`src/rtl/store_aligner.sv`:
```
// store_aligner: turns a right-justified RISC-V store (SB/SH/SW/SD) into one or two
// lane-positioned memory beats with a per-bit write mask.
//
// Optional feature: define STORE_ALIGNER_SPLIT_EN to serve stores that cross an XLEN/8-byte
// boundary as two back-to-back beats. Without it, crossing stores are rejected exactly like
// illegal sizes (one-cycle store_err pulse, no beat).
//
// Ports
//   clk, rst_n          clock, asynchronous active-low reset
//   req_valid/req_ready store request handshake (ready only while idle)
//   req_addr            byte address of the store
//   req_funct3          store size: 000 SB, 001 SH, 010 SW, 011 SD (SD only when XLEN = 64)
//   req_data            store data, right-justified
//   mem_valid/mem_ready memory beat handshake
//   mem_addr            word-aligned beat address
//   mem_wdata           lane-positioned write data, zero in disabled lanes
//   mem_wbits           per-bit write enable, whole bytes
//   store_err           one-cycle pulse after a rejected request
module store_aligner #(
  parameter int unsigned XLEN   = 32,
  parameter int unsigned ADDR_W = 32
) (
  input  logic              clk,
  input  logic              rst_n,
  input  logic              req_valid,
  output logic              req_ready,
  input  logic [ADDR_W-1:0] req_addr,
  input  logic [2:0]        req_funct3,
  input  logic [XLEN-1:0]   req_data,
  output logic              mem_valid,
  input  logic              mem_ready,
  output logic [ADDR_W-1:0] mem_addr,
  output logic [XLEN-1:0]   mem_wdata,
  output logic [XLEN-1:0]   mem_wbits,
  output logic              store_err
);

  localparam int unsigned NB = XLEN / 8;
  localparam int unsigned OW = $clog2(NB);
  localparam logic [ADDR_W-1:0] NbAddr = ADDR_W'(NB);

`ifdef STORE_ALIGNER_SPLIT_EN
  localparam bit SplitEn = 1'b1;
`else
  localparam bit SplitEn = 1'b0;
`endif

  typedef enum logic [1:0] {StIdle, StBeat0, StBeat1} state_e;

  state_e            state_q, state_d;
  logic [ADDR_W-1:0] mem_addr_q, mem_addr_d;
  logic [XLEN-1:0]   mem_wdata_q, mem_wdata_d;
  logic [XLEN-1:0]   mem_wbits_q, mem_wbits_d;
  logic [XLEN-1:0]   hi_wdata_q, hi_wdata_d;
  logic [XLEN-1:0]   hi_wbits_q, hi_wbits_d;
  logic              split_q, split_d;
  logic              store_err_q, store_err_d;

  logic [OW-1:0]     offset;
  logic [3:0]        size;
  logic              legal_f3;
  logic              crossing;
  logic              accept_ok;
  logic [XLEN-1:0]   size_mask;
  logic [2*XLEN-1:0] data_wide;
  logic [2*XLEN-1:0] bits_wide;

  assign offset = req_addr[OW-1:0];

  always_comb begin
    size     = 4'd1;
    legal_f3 = 1'b0;
    case (req_funct3)
      3'b000:  begin size = 4'd1; legal_f3 = 1'b1; end
      3'b001:  begin size = 4'd2; legal_f3 = 1'b1; end
      3'b010:  begin size = 4'd4; legal_f3 = 1'b1; end
      3'b011:  begin size = 4'd8; legal_f3 = (XLEN == 64); end
      default: begin size = 4'd1; legal_f3 = 1'b0; end
    endcase
  end

  always_comb begin
    size_mask = '0;
    for (int b = 0; b < int'(XLEN); b++) begin
      size_mask[b] = (b / 8) < int'(size);
    end
  end

  // Shifting into a double-width vector gives beat 0 in the low half and the spill-over
  // for beat 1 (data >> 8*(NB-O)) in the high half.
  assign data_wide = {{XLEN{1'b0}}, req_data & size_mask} << {offset, 3'b000};
  assign bits_wide = {{XLEN{1'b0}}, size_mask} << {offset, 3'b000};

  assign crossing  = (32'(offset) + 32'(size)) > NB;
  assign accept_ok = legal_f3 && (!crossing || SplitEn);

  always_comb begin
    state_d     = state_q;
    mem_addr_d  = mem_addr_q;
    mem_wdata_d = mem_wdata_q;
    mem_wbits_d = mem_wbits_q;
    hi_wdata_d  = hi_wdata_q;
    hi_wbits_d  = hi_wbits_q;
    split_d     = split_q;
    store_err_d = 1'b0;
    case (state_q)
      StIdle: begin
        if (req_valid) begin
          if (!accept_ok) begin
            store_err_d = 1'b1;
          end else begin
            state_d     = StBeat0;
            mem_addr_d  = {req_addr[ADDR_W-1:OW], {OW{1'b0}}};
            mem_wdata_d = data_wide[XLEN-1:0];
            mem_wbits_d = bits_wide[XLEN-1:0];
            hi_wdata_d  = data_wide[2*XLEN-1:XLEN];
            hi_wbits_d  = bits_wide[2*XLEN-1:XLEN];
            split_d     = crossing;
          end
        end
      end
      StBeat0: begin
        if (mem_ready) begin
          if (split_q && SplitEn) begin
            state_d     = StBeat1;
            mem_addr_d  = mem_addr_q + NbAddr;
            mem_wdata_d = hi_wdata_q;
            mem_wbits_d = hi_wbits_q;
          end else begin
            state_d     = StIdle;
            mem_wdata_d = '0;
            mem_wbits_d = '0;
          end
        end
      end
      StBeat1: begin
        if (mem_ready) begin
          state_d     = StIdle;
          mem_wdata_d = '0;
          mem_wbits_d = '0;
        end
      end
      default: begin
        state_d     = StIdle;
        mem_wdata_d = '0;
        mem_wbits_d = '0;
      end
    endcase
  end

  always_ff @(posedge clk or negedge rst_n) begin
    if (!rst_n) begin
      state_q     <= StIdle;
      mem_addr_q  <= '0;
      mem_wdata_q <= '0;
      mem_wbits_q <= '0;
      hi_wdata_q  <= '0;
      hi_wbits_q  <= '0;
      split_q     <= 1'b0;
      store_err_q <= 1'b0;
    end else begin
      state_q     <= state_d;
      mem_addr_q  <= mem_addr_d;
      mem_wdata_q <= mem_wdata_d;
      mem_wbits_q <= mem_wbits_d;
      hi_wdata_q  <= hi_wdata_d;
      hi_wbits_q  <= hi_wbits_d;
      split_q     <= split_d;
      store_err_q <= store_err_d;
    end
  end

  assign req_ready = (state_q == StIdle);
  assign mem_valid = (state_q != StIdle);
  assign mem_addr  = mem_addr_q;
  assign mem_wdata = mem_wdata_q;
  assign mem_wbits = mem_wbits_q;
  assign store_err = store_err_q;

endmodule

```
`config.mk`:
```
export PLATFORM = asap7
export DESIGN_NAME = store_aligner
export DESIGN_NICKNAME = d
export VERILOG_FILES = /design/src/rtl/store_aligner.sv
export SDC_FILE = /design/constraint.sdc
export NUM_CORES = 1
export LEC_CHECK = 0
export BUFFER_PORTS_ARGS = -buffer_cell BUFx2_ASAP7_75t_R
export CAP_MARGIN = 20
export CORE_MARGIN = 1
export CORE_UTILIZATION = 55
export CORNER = WC
export CTS_CLUSTER_DIAMETER = 30
export CTS_CLUSTER_SIZE = 28
export DETAILED_ROUTE_END_ITERATION = 8
export PLACE_DENSITY = 0.88
export SLEW_MARGIN = 30
export SYNTH_ARGS = -nofsm -noshare
export SYNTH_HDL_FRONTEND = slang
export SYNTH_SLANG_ARGS = --single-unit
export TNS_END_PERCENT = 20
```
`constraint.sdc`:
```
# times in ps, capacitances in fF
create_clock -name clk -period 620 [get_ports clk]
set_input_delay 31 -clock clk [delete_from_list [all_inputs] [get_ports clk]]
set_output_delay 31 -clock clk [all_outputs]
set_load 5 [all_outputs]
```
Word level (Yosys, flattened, before mapping)
Cells that the tools add are included.
{"block": "word_totals", "reg_bits": 97, "input_bits": 71, "out_inout_bits": 99, "word_cells": 47}
{"block": "op_classes", "muxes": 16, "n_addsub": 1, "n_bitwise": 1, "magnitude_cmp": 5, "n_eq_ne": 8, "reduce_logical": 9, "shift": 2}
{"cell": "$mux W32", "count": 5}
{"cell": "$pmux W32 S2", "count": 2}
{"cell": "$shl A32 B5 Y32", "count": 2}
{"cell": "$and A32 B32 Y32", "count": 1}
{"cell": "$pmux W4 S3", "count": 1}
{"cell": "$lt A1 B4 Y1 const A", "count": 2}
{"cell": "$lt A2 B4 Y1 const A", "count": 2}
{"cell": "$eq A3 B2 Y1 const B", "count": 2}
{"cell": "$mux W2", "count": 3}
{"cell": "$reduce_and A3 Y1", "count": 2}
{"cell": "$add A2 B4 Y5", "count": 1}
{"cell": "$gt A5 B3 Y1 const B", "count": 1}
{"cell": "$mux W1", "count": 4}
{"cell": "$ne A2 B1 Y1 const B", "count": 2}
{"cell": "$pmux W2 S2", "count": 1}
{"cell": "$eq A3 B1 Y1 const B", "count": 1}
{"cell": "$logic_not A3 Y1", "count": 1}
{"cell": "$reduce_or A3 Y1", "count": 1}
{"cell": "$eq A2 B1 Y1 const B", "count": 1}
{"cell": "$eq A2 B2 Y1 const B", "count": 1}
{"cell": "$logic_not A2 Y1", "count": 1}
{"cell": "$ne A2 B2 Y1 const B", "count": 1}
{"cell": "$reduce_bool A2 Y1", "count": 1}
{"cell": "$reduce_or A2 Y1", "count": 1}
{"cell": "2 further kinds", "count": 2}

Longest topological paths before layout
Gate-level depths: netlist of the first run.
{"block": "logic_depth", "depth_word": 9, "mapped_depth": 8, "mapped_depth_nobuf": 5}

Worst setup path before layout of the first run
No wires, ideal clock.
{"block": "synth_path", "path_kind": "register -> register", "from": "register state_q[0]", "to": "register mem_wdata_q[12], in the netlist mem_wdata[12]", "path_buffers": 3, "synth_period_minus_slack_ps": 431.0, "required_time_ps": 581.5, "stages_incl_launch_ff": 9, "slack_ps": 189.0, "arrival_ps": 392.6, "setup_time_ps": 38.5, "cell_sequence": "DFFASRHQNx1 -> BUFx6f -> NAND2x2 -> OR2x2 -> OA21x2 -> BUFx6f -> BUFx12f -> OR3x1 -> OAI21x1"}
{"block": "synth_between", "elab_chain_cells": 4, "word_cells_on_any_way": 9, "cone_classes": "5 x eq/ne; 1 x mux; 3 x reduce/logical"}
{"item": "from (decl)", "line": "50", "rtl": "state_e state_q, state_d;"}
{"item": "from (signal assigned)", "line": "153", "rtl": "state_q <= StIdle;"}
{"item": "from (signal assigned)", "line": "162", "rtl": "state_q <= state_d;"}
{"item": "$eq A2 B2 Y1 or $eq A2 B1 Y1 (tied branches)", "line": "106", "rtl": "case (state_q)"}
{"item": "$reduce_or A2 Y1 (no line)"}
{"item": "$ne A2 B1 Y1 (no line)"}
{"item": "$reduce_and A3 Y1 (no line)"}
{"item": "to (signal assigned)", "line": "164", "rtl": "mem_wdata_q <= mem_wdata_d;"}
{"item": "to (decl)", "line": "52", "rtl": "logic [XLEN-1:0] mem_wdata_q, mem_wdata_d;"}
Parallel ways exist; a longest one is shown, timed or not.
A chain may end at the register's enable or synchronous reset.

Worst setup path after layout of the first run
{"block": "layout_path", "from": "register state_q[0]", "to": "register mem_wdata_q[26], in the netlist mem_wdata[26]"}
Same word-level chain as after synthesis.

==> impl_metrics.tcl, run 1 <==
set metrics [dict create \
    clock_skew_ps 9.31 \
    start_util_pct 57.3 \
    critPathKind "reg -> reg" \
    die_h_um 12.1 \
    synth_area_leaders "DFFASRHQNx1 46%, AO21x1 9.7%, BUFx2 7.6%" \
    drive_above_1_share_pct 45.0 \
    slew_headroom_pct 32.9 \
    yosysMostFrequentCell "INVx1" \
    post-dp-hpwl_mm 1.03 \
    crit_fanout 40 \
    power.density_mw_per_mm2 4370 \
    crit_slowest_cell "DFFASRHQNx1" \
    m2Wirelength_um 419 \
    synth.distinct_cells 30 \
    yosysWarningCount 1 \
    rsz0062_at_grt "no" \
    synth_top_area_cell "DFFASRHQNx1" \
    holdCritPathClass "in -> reg" \
    dr_wl_m4_um 228 \
    power_uw 333 \
    dieArea_um2 145 \
    wl_mm 1.54 \
    tns_ps 0 \
    syn_area_um2 55.6 \
    grt_pass1_vias 4814 \
    cts_max_level 3 \
    routedWlPerCell_um 1.98 \
    firstDrtPassIters 4 \
    holdWs_ps 5.63 \
    track_usage_pct 12.9 \
    numCtsBuffers 9 \
    netlist_instances 426 \
    die_x_um 12.1 \
    antenna_cells 0 \
    power.switching_uw 153 \
    finalCritPeriodShare_pct 74.5 \
    cts_max_path_buffers 2 \
    crit_chain "NAND2x2 -> NOR2x1 -> BUFx2 -> AND2x2 -> AO32x1" \
    timing.final.ws_setup_ps 158 \
    place.gp.congestion 0.566 \
    status "finished clean" \
    rows 36 \
    endpoint_kind "register" \
    drt_iter0_drc 165 \
    core_um2 97.1 \
    ys_seq_elements 68 \
    cts_sinks 68 \
    arrival_ps 532 \
    layout.nets 773 \
    io_pins 170 \
    grt_max_degree 46 \
    synth.top_cell.area_share_pct 46.3 \
    crit_path_max_incr_delay_ps 130 \
    pwr-share-clk_pct 18.3 \
    port_buffers 167 \
    period_minus_slack_ps 462 \
    worstMarginPinSlew_ps 215 \
    globalRouteOverflowTotal 0 \
    startpoint_type "register" \
    finalHoldViolCount 0 \
    p_int_uw 179 \
    slew_viol_final 0 \
    cp_num_buf_inv 1 \
    ir_worst_vdd_mv 2.06 \
    clk_pin_slew_ps 60 \
    async_flop_share_pct 100 \
    drc_errors 0 \
    clock_latency_ps 100 \
    r2r_slack_ps 158 \
    maxCapViolCount 0 \
    critPathTopFamily "simple AND/OR/NAND/NOR gates" \
    syn2layout_area_growth_pct 37.1 \
    wl_m3_um 795 \
    synth_ff_type "DFFASRHQNx1" \
    leakagePower_nw 764 \
    fmax_ghz 2.17 \
    clock-root-buffer "BUFx2" \
    swShare_pct 46.0 \
    ant_nets 0 \
    via_per_inst 6.54 \
    vias 5094 \
    synth.top_cells.by_count "71 x INVx1, 68 x DFFASRHQNx1, 62 x AO21x1, 58 x BUFx2, 44 x AND3x1" \
    place_ws_ps 123 \
    setup_viol 0 \
    power_frac_comb_pct 48.4 \
    power_frac_seq_pct 33.3 \
    synth.avg_cell_area_um2 0.131 \
    cts_tree "built" \
    ys_seq_area_share_pct 46.3 \
    cts_setup_buffers 0 \
    grt_pass1_wl_mm 2.43 \
    holdBufCountCts 91 \
    critical_path_required_ps 690 \
]
[flip-flops by register name, indices dropped and copies added (netlist names)]
signal and cells:
mem_addr 30, mem_wbits 4, mem_wdata 32, state_q 1
store_err 1
[layer usage]
metal	part of all wire [%]	track usage (%)
M6	0	0
M7	0	0
M4	15	4.32
M2	27	26.0
M3	51	27.3
M5	6.5	5.70
[kinds of logic (layout without fill, tap and decap cells)]
| family | after synthesis | in the layout | synth area share, % |
|---|---|---|---|
| buffers and inverters | 144 | 357 | 16.4 |
| DFF | 68 | 68 | 46.3 |
| AOI/OAI and AO/OA | 121 | 121 | 22.1 |
| xor gates and xnor gates | 1 | 1 | 0.288 |
| other | 2 | 70 | 0.157 |
| and+or+nand+nor | 90 | 90 | 14.7 |
[final timing paths]
path	cells after the start	start	endpoint
setup reg to reg	5	state_q[0]	mem_wdata[26]
max in group asynchronous	5	rst_n	mem_wdata[27]
hold / removal	5	req_valid	store_err
min in group asynchronous	5	rst_n	mem_wdata[12]
setup / recovery	5	state_q[0]	mem_wdata[26]
hold reg to reg	1	mem_wdata[12]	mem_wdata[12]
[worst register-to-register path, stage by stage, from the launching register on]
cell and delay, ps:
DFFASRHQNx1 130, NAND2x2 29, NOR2x1 34, BUFx2 112, AND2x2 83, AO32x1 43
[cell usage in the layout, fill, tap and decap left out]
cell type / n
AND2x2: 14
AND3x1: 44
AND4x1: 10
AND4x2: 1
AO21x1: 62
AO21x2: 4
AO22x1: 10
AO32x1: 22
AOI21x1: 7
BUFx2: 274
BUFx3: 2
BUFx6f: 2
CKINVDCx5p33: 2
DFFASRHQNx1: 68
INVx1: 71
INVx2: 1
INVx3: 1
INVx4: 2
INVx6: 2
NAND2x1: 9
NAND2x2: 2
NOR2x1: 1
OA211x2: 1
OA21x2: 7
OAI21x1: 8
OR2x2: 2
OR3x1: 6
OR4x1: 1
TIEHIx1: 68
TIELOx1: 2
XNOR2x2: 1
[power by group through the flow]
stage               registers [mW]  clock network (mW)  logic (mW)
floorplan                    0.112                   0       0.119
global placement             0.113                   0       0.150
detailed placement           0.113                   0       0.151
CTS                          0.111              0.0603       0.160
global route                 0.112              0.0643       0.167
finish                       0.111              0.0609       0.161
[metrics by stage]
step	utilization (%)	instance area, um^2	std cells
after floorplan	-	58.6	494
after global placement	69.2	67.2	665
after detailed placement	69.5	67.4	667
after CTS	78.2	75.9	774
after global routing	78.6	76.3	779
final	78.6	76.3	779
[area by class of cell]
class                   instances  area (um^2)
flip-flops and latches         68         25.8
fillers                       418         20.8
multi-input cells             212         20.6
repair buffers                269         19.8
inverters                      72         3.16
tie cells                      70         3.06
well taps                      72         2.10
clock inverters                 7         1.12
clock buffers                   9        0.656
No activity file was read; power rests on OpenSTA's default activity.
==> inputs of run 2 (changes only) <==
--- a/config.mk
+++ b/config.mk
@@ -8,12 +8,12 @@
 export BUFFER_PORTS_ARGS = -buffer_cell BUFx2_ASAP7_75t_R
 export CAP_MARGIN = 20
 export CORE_MARGIN = 1
-export CORE_UTILIZATION = 55
+export CORE_UTILIZATION = 51
 export CORNER = WC
 export CTS_CLUSTER_DIAMETER = 30
 export CTS_CLUSTER_SIZE = 28
 export DETAILED_ROUTE_END_ITERATION = 8
-export PLACE_DENSITY = 0.88
+export PLACE_DENSITY = 0.83
 export SLEW_MARGIN = 30
 export SYNTH_ARGS = -nofsm -noshare
 export SYNTH_HDL_FRONTEND = slang
==> constraint.sdc (replaced) <==
# times in ps, capacitances in fF
create_clock -name clk -period 460 [get_ports clk]
set_input_delay 23 -clock clk [delete_from_list [all_inputs] [get_ports clk]]
set_output_delay 23 -clock clk [all_outputs]
set_load 5 [all_outputs]
==> run 2 against run 1 <==
Sequential share of layout area decreased by 0.24 points. Via count about the same. Critical path depth unchanged. First-iteration DRC count shrank 55%. Register-to-register slack got worse by 140 ps. Die area increased by 6.5%. Non-clock buffer count is 9 higher. Global-route usage is 1.1 points lower. Hold slack improved by 1.8 ps. Clock skew fell by 0.54 ps. Critical endpoint is now mem_wdata[30]. Highest routed layer unchanged.
==> impl_metrics.tcl, run 2 (same netlist as run 1, synthesis figures left out) <==
set metrics [dict create \
    via_per_inst 6.44 \
    mostFrequentLayoutCell "BUFx2" \
    cts_tree "built" \
    die_h_um 12.4 \
    rsz0062_at_grt "no" \
    hold_depth 4 \
    start_util_pct 52.3 \
    globalRouteOverflowTotal 0 \
    numCtsBuffers 9 \
    rows 38 \
    drt_iter0_drc 74 \
    leakagePower_nw 779 \
    dieArea_um2 155 \
    arrival_ps 506 \
    holdWs_ps 7.38 \
    track_usage_pct 11.9 \
    crit_fanout 16 \
    io_pins 170 \
    worstHoldEndpoint "mem_wdata[8]" \
    use_m4_pct 4.74 \
    post-dp-hpwl_mm 1.06 \
    startpoint_type "register" \
    grt_pass1_vias 4958 \
    clk_pin_slew_ps 51 \
    layout.nets 782 \
    r2r_end "mem_wdata[30]" \
    clock_skew_ps 8.77 \
    cts_sinks 68 \
    cts_setup_buffers 0 \
    firstDrtPassIters 4 \
    drc_errors 0 \
    maxCapViolCount 0 \
    cts_max_level 3 \
    largest_register_ffs 32 \
    place.gp.congestion 0.562 \
    antenna_cells 0 \
    grt_max_degree 44 \
    syn2layout_area_growth_pct 38.1 \
    power.density_mw_per_mm2 5880 \
    min-delay-start "req_data[8]" \
    clock_latency_ps 95 \
    finalHoldViolCount 0 \
    endpoint_kind "register" \
    r2r_slack_ps 20 \
    status "finished clean" \
    port_buffers 167 \
    routedWlPerCell_um 1.90 \
    wl_mm 1.51 \
    clock-root-buffer "BUFx2" \
    die_x_um 12.4 \
    critical_path_required_ps 527 \
    use_m2_pct 21.6 \
    cts_max_path_buffers 2 \
    rr_worst_depth 5 \
    gr-max-usage-layer "M3" \
    ir_worst_vdd_mv 3.36 \
    holdCritPathClass "in -> reg" \
    core_um2 106 \
    vias 5097 \
    grtUsagem3_pct 25.9 \
    fmax_ghz 2.27 \
    finalCritPeriodShare_pct 95.6 \
    period_minus_slack_ps 440 \
    worstMarginPinSlew_ps 191 \
    drive_above_1_share_pct 45.7 \
    tns_ps 0 \
    slew_headroom_pct 40.2 \
    r2r-start "state_q[0]" \
    critPathKind "reg -> reg" \
    setup_viol 0 \
    slew_viol_final 0 \
    grt_pass1_wl_mm 2.31 \
    final_cell_mix "282 x BUFx2, 71 x INVx1, 68 x DFFASRHQNx1, 68 x TIEHIx1, 62 x AO21x1" \
    ant_nets 0 \
]
==> run 2: power by group <==
| group | switching (mW) | internal [mW] |
|---|---|---|
| logic | 0.139 | 0.0791 |
| clock network | 0.0489 | 0.0352 |
| registers | 0.00905 | 0.140 |
| total | 0.197 | 0.254 |
==> run 2: worst max-delay path by stage <==
stage                    start             to  slack, ps  cells past startpoint
floorplan           state_q[0]  mem_wdata[12]         29                      8
global placement    state_q[0]  mem_wdata[23]         41                      5
detailed placement  state_q[0]  mem_wdata[20]         32                      5
CTS                 state_q[0]  mem_wdata[30]         23                      5
global route        state_q[0]  mem_wdata[30]          7                      5
finish              state_q[0]  mem_wdata[30]         20                      5
==> run 2: area by class of cell <==
| class | instances | area (um^2) |
|---|---|---|
| repair buffers | 278 | 20.5 |
| clock inverters | 4 | 0.365 |
| inverters | 72 | 3.16 |
| flip-flops and latches | 68 | 25.8 |
| fillers | 521 | 29.5 |
| tie cells | 70 | 3.06 |
| clock buffers | 12 | 1.14 |
| well taps | 76 | 2.22 |
| multi-input cells | 212 | 20.6 |
==> run 2: repair_timing <==
action	4_1_cts	5_1_grt
endpoints found under the setup margin	0	0
hold buffers	93	4
endpoints found under the hold margin	102	4
==> run 2: per-stage QoR <==
| step | cell area (um^2) | power (mW) | util, % | cells | setup WS, ps |
|---|---|---|---|---|---|
| floorplan | 58.6 | 0.312 | - | 494 | 29.0 |
| global placement | 68.2 | 0.356 | 64.1 | 679 | 41.5 |
| detailed placement | 68.2 | 0.358 | 64.1 | 679 | 31.5 |
| CTS | 76.6 | 0.451 | 72.0 | 788 | 23.1 |
| global route | 76.9 | 0.466 | 72.2 | 792 | 6.72 |
| finish | 76.9 | 0.452 | 72.2 | 792 | 20.2 |
==> run 2: critical path, stage by stage (launching register included) <==
cell	delay, ps
DFFASRHQNx1	136
NAND2x2	44
OR2x2	45
OA21x2	72
BUFx3	63
AO32x1	49
==> run 2: layer usage <==
| metal | share of wire [%] | routed length [um] |
|---|---|---|
| M5 | 8.3 | 125 |
| M4 | 14 | 213 |
| M2 | 27 | 402 |
| M3 | 51 | 765 |
| M7 | 0 | 0 |
| M6 | 0 | 0 |
==> inputs of run 3 (changes only) <==
--- a/config.mk
+++ b/config.mk
@@ -13,6 +13,7 @@
 export CTS_CLUSTER_DIAMETER = 30
 export CTS_CLUSTER_SIZE = 28
 export DETAILED_ROUTE_END_ITERATION = 8
+export GPL_TIMING_DRIVEN = 0
 export PLACE_DENSITY = 0.83
 export SLEW_MARGIN = 30
 export SYNTH_ARGS = -nofsm -noshare
==> run 3 against run 2 <==
Combinational power is 11% higher. Setup slack better by 21 ps. Power is 6.4% higher. Maximum frequency is 5.1% higher. Sequential share of layout area is 2.2 points lower. Core utilization is 5.1 points higher. Global-route usage is 1.2 points higher. Largest cell class is now non-clock buffers.
==> impl_metrics.tcl, run 3 (same netlist as run 1, synthesis figures left out) <==
set metrics [dict create \
    dr_wl_m4_um 213 \
    timing.final.ws_setup_ps 41.5 \
    crit_path_max_incr_delay_ps 105 \
    cts_sinks 68 \
    dieArea_um2 155 \
    maxCapViolCount 0 \
    ir_worst_vdd_mv 3.66 \
    cts_setup_buffers 0 \
    wl_mm 1.65 \
    power_uw 481 \
    drc_errors 0 \
    cts_tree "built" \
    drive_above_1_share_pct 49.8 \
    place_ws_ps 58.1 \
    m2Wirelength_um 479 \
    mostFrequentLayoutCell "BUFx2" \
    critPathKind "reg -> reg" \
    antenna_cells 0 \
    startpoint_type "register" \
    r2r_slack_ps 41 \
    routedWlPerCell_um 1.94 \
    wl_m3_um 842 \
    via_per_inst 6.37 \
    arrival_ps 487 \
    crit_fanout 10 \
    place.gp.congestion 0.561 \
    globalRouteOverflowTotal 0 \
    path_common_cell "BUFx6f" \
    clk_pin_slew_ps 56 \
    min-delay-start "req_data[12]" \
    rsz0062_at_grt "no" \
    ctsResizeCount 0 \
    core_um2 106 \
    drt_iter0_drc 140 \
    clock_skew_ps 8.04 \
    die_x_um 12.4 \
    grt_max_degree 30 \
    track_usage_pct 13.1 \
    endpoint_kind "register" \
    tns_ps 0 \
    fin_util_pct 77.3 \
    syn2layout_area_growth_pct 47.8 \
    numCtsBuffers 9 \
    routed.top_layer "M5" \
    cts_max_path_buffers 2 \
    grt_pass1_vias 5295 \
    worstMarginPinSlew_ps 121 \
    clock_latency_ps 96 \
    rows 38 \
    clock-root-buffer "BUFx2" \
    final_cell_mix "329 x BUFx2, 71 x INVx1, 68 x DFFASRHQNx1, 68 x TIEHIx1, 62 x AO21x1" \
    crit_slowest_cell "DFFASRHQNx1" \
    r2r_end "mem_wdata[14]" \
    crit_chain "BUFx6f -> NAND2x2 -> OR2x2 -> OAI21x1 -> BUFx6f -> AND3x1 -> AO21x2" \
    slew_viol_final 0 \
    leakagePower_nw 896 \
    power.density_mw_per_mm2 5850 \
    r2r-start "state_q[0]" \
    post-dp-hpwl_mm 1.17 \
    holdBufCountCts 85 \
    holdCritPathClass "in -> reg" \
    period_minus_slack_ps 419 \
    ant_nets 0 \
    firstDrtPassIters 3 \
    critical_path_required_ps 528 \
    grt_pass1_wl_mm 2.56 \
    status "finished clean" \
    start_util_pct 52.3 \
    largest_register_ffs 32 \
    layout.nets 841 \
    finalCritPeriodShare_pct 91.0 \
    setup_viol 0 \
    cts_max_level 3 \
    fmax_ghz 2.39 \
    port_buffers 167 \
    rr_worst_depth 7 \
    io_pins 170 \
    worstHoldEndpoint "mem_wdata[12]" \
    die_h_um 12.4 \
    hold_depth 5 \
    finalHoldViolCount 0 \
    slew_headroom_pct 62.3 \
    vias 5418 \
]
run 3: layout make-up:
cell class	count	area, um^2
flip-flops and latches	68	25.8
fillers	503	24.1
multi-input cells	212	20.6
repair buffers	265	19.8
plain buffers	72	5.98
inverters	72	3.16
tie cells	70	3.06
well taps	76	2.22
clock buffers	12	1.21
clock inverters	4	0.365
run 3: where the power goes:
part	internal (mW)	switching [mW]	total, mW
registers	0.140	0.00896	0.149
clock network	0.0379	0.0508	0.0888
logic	0.0965	0.146	0.243
run 3: per-layer routing:
metal  up-vias  GRT usage, %
M2        2797          25.6
M7           -             0
M4         119          4.47
M1        2003             -
M6           0             0
M5           0          5.61
M3         499          28.4
run 3: critical path, delay by kind of cell, from the launching register on:
kind / cells / cell delay [ps]
DFF: 1 / 105
and+or+nand+nor: 3 / 104
buffers and inverters: 2 / 96
AOI/OAI and AO/OA: 2 / 83
run 3: worst max-delay path by stage:
stage          slack (ps)        from            end
4_1_cts                47  state_q[0]  mem_wdata[14]
3_3_place_gp           61  state_q[0]  mem_wdata[14]
2_1_floorplan          29  state_q[0]  mem_wdata[12]
3_5_place_dp           58  state_q[0]  mem_wdata[14]
6_report               41  state_q[0]  mem_wdata[14]
5_1_grt                31  state_q[0]  mem_wdata[14]
run 3: per-stage QoR:
step | hold slack, ps | instance area [um^2] | std cells
after floorplan | -5.25 | 58.6 | 494
after global placement | 42.8 | 73.0 | 737
after detailed placement | 38.1 | 73.7 | 739
after CTS | 0.169 | 81.4 | 840
after global routing | 0.539 | 82.2 | 851
final | 2.94 | 82.2 | 851
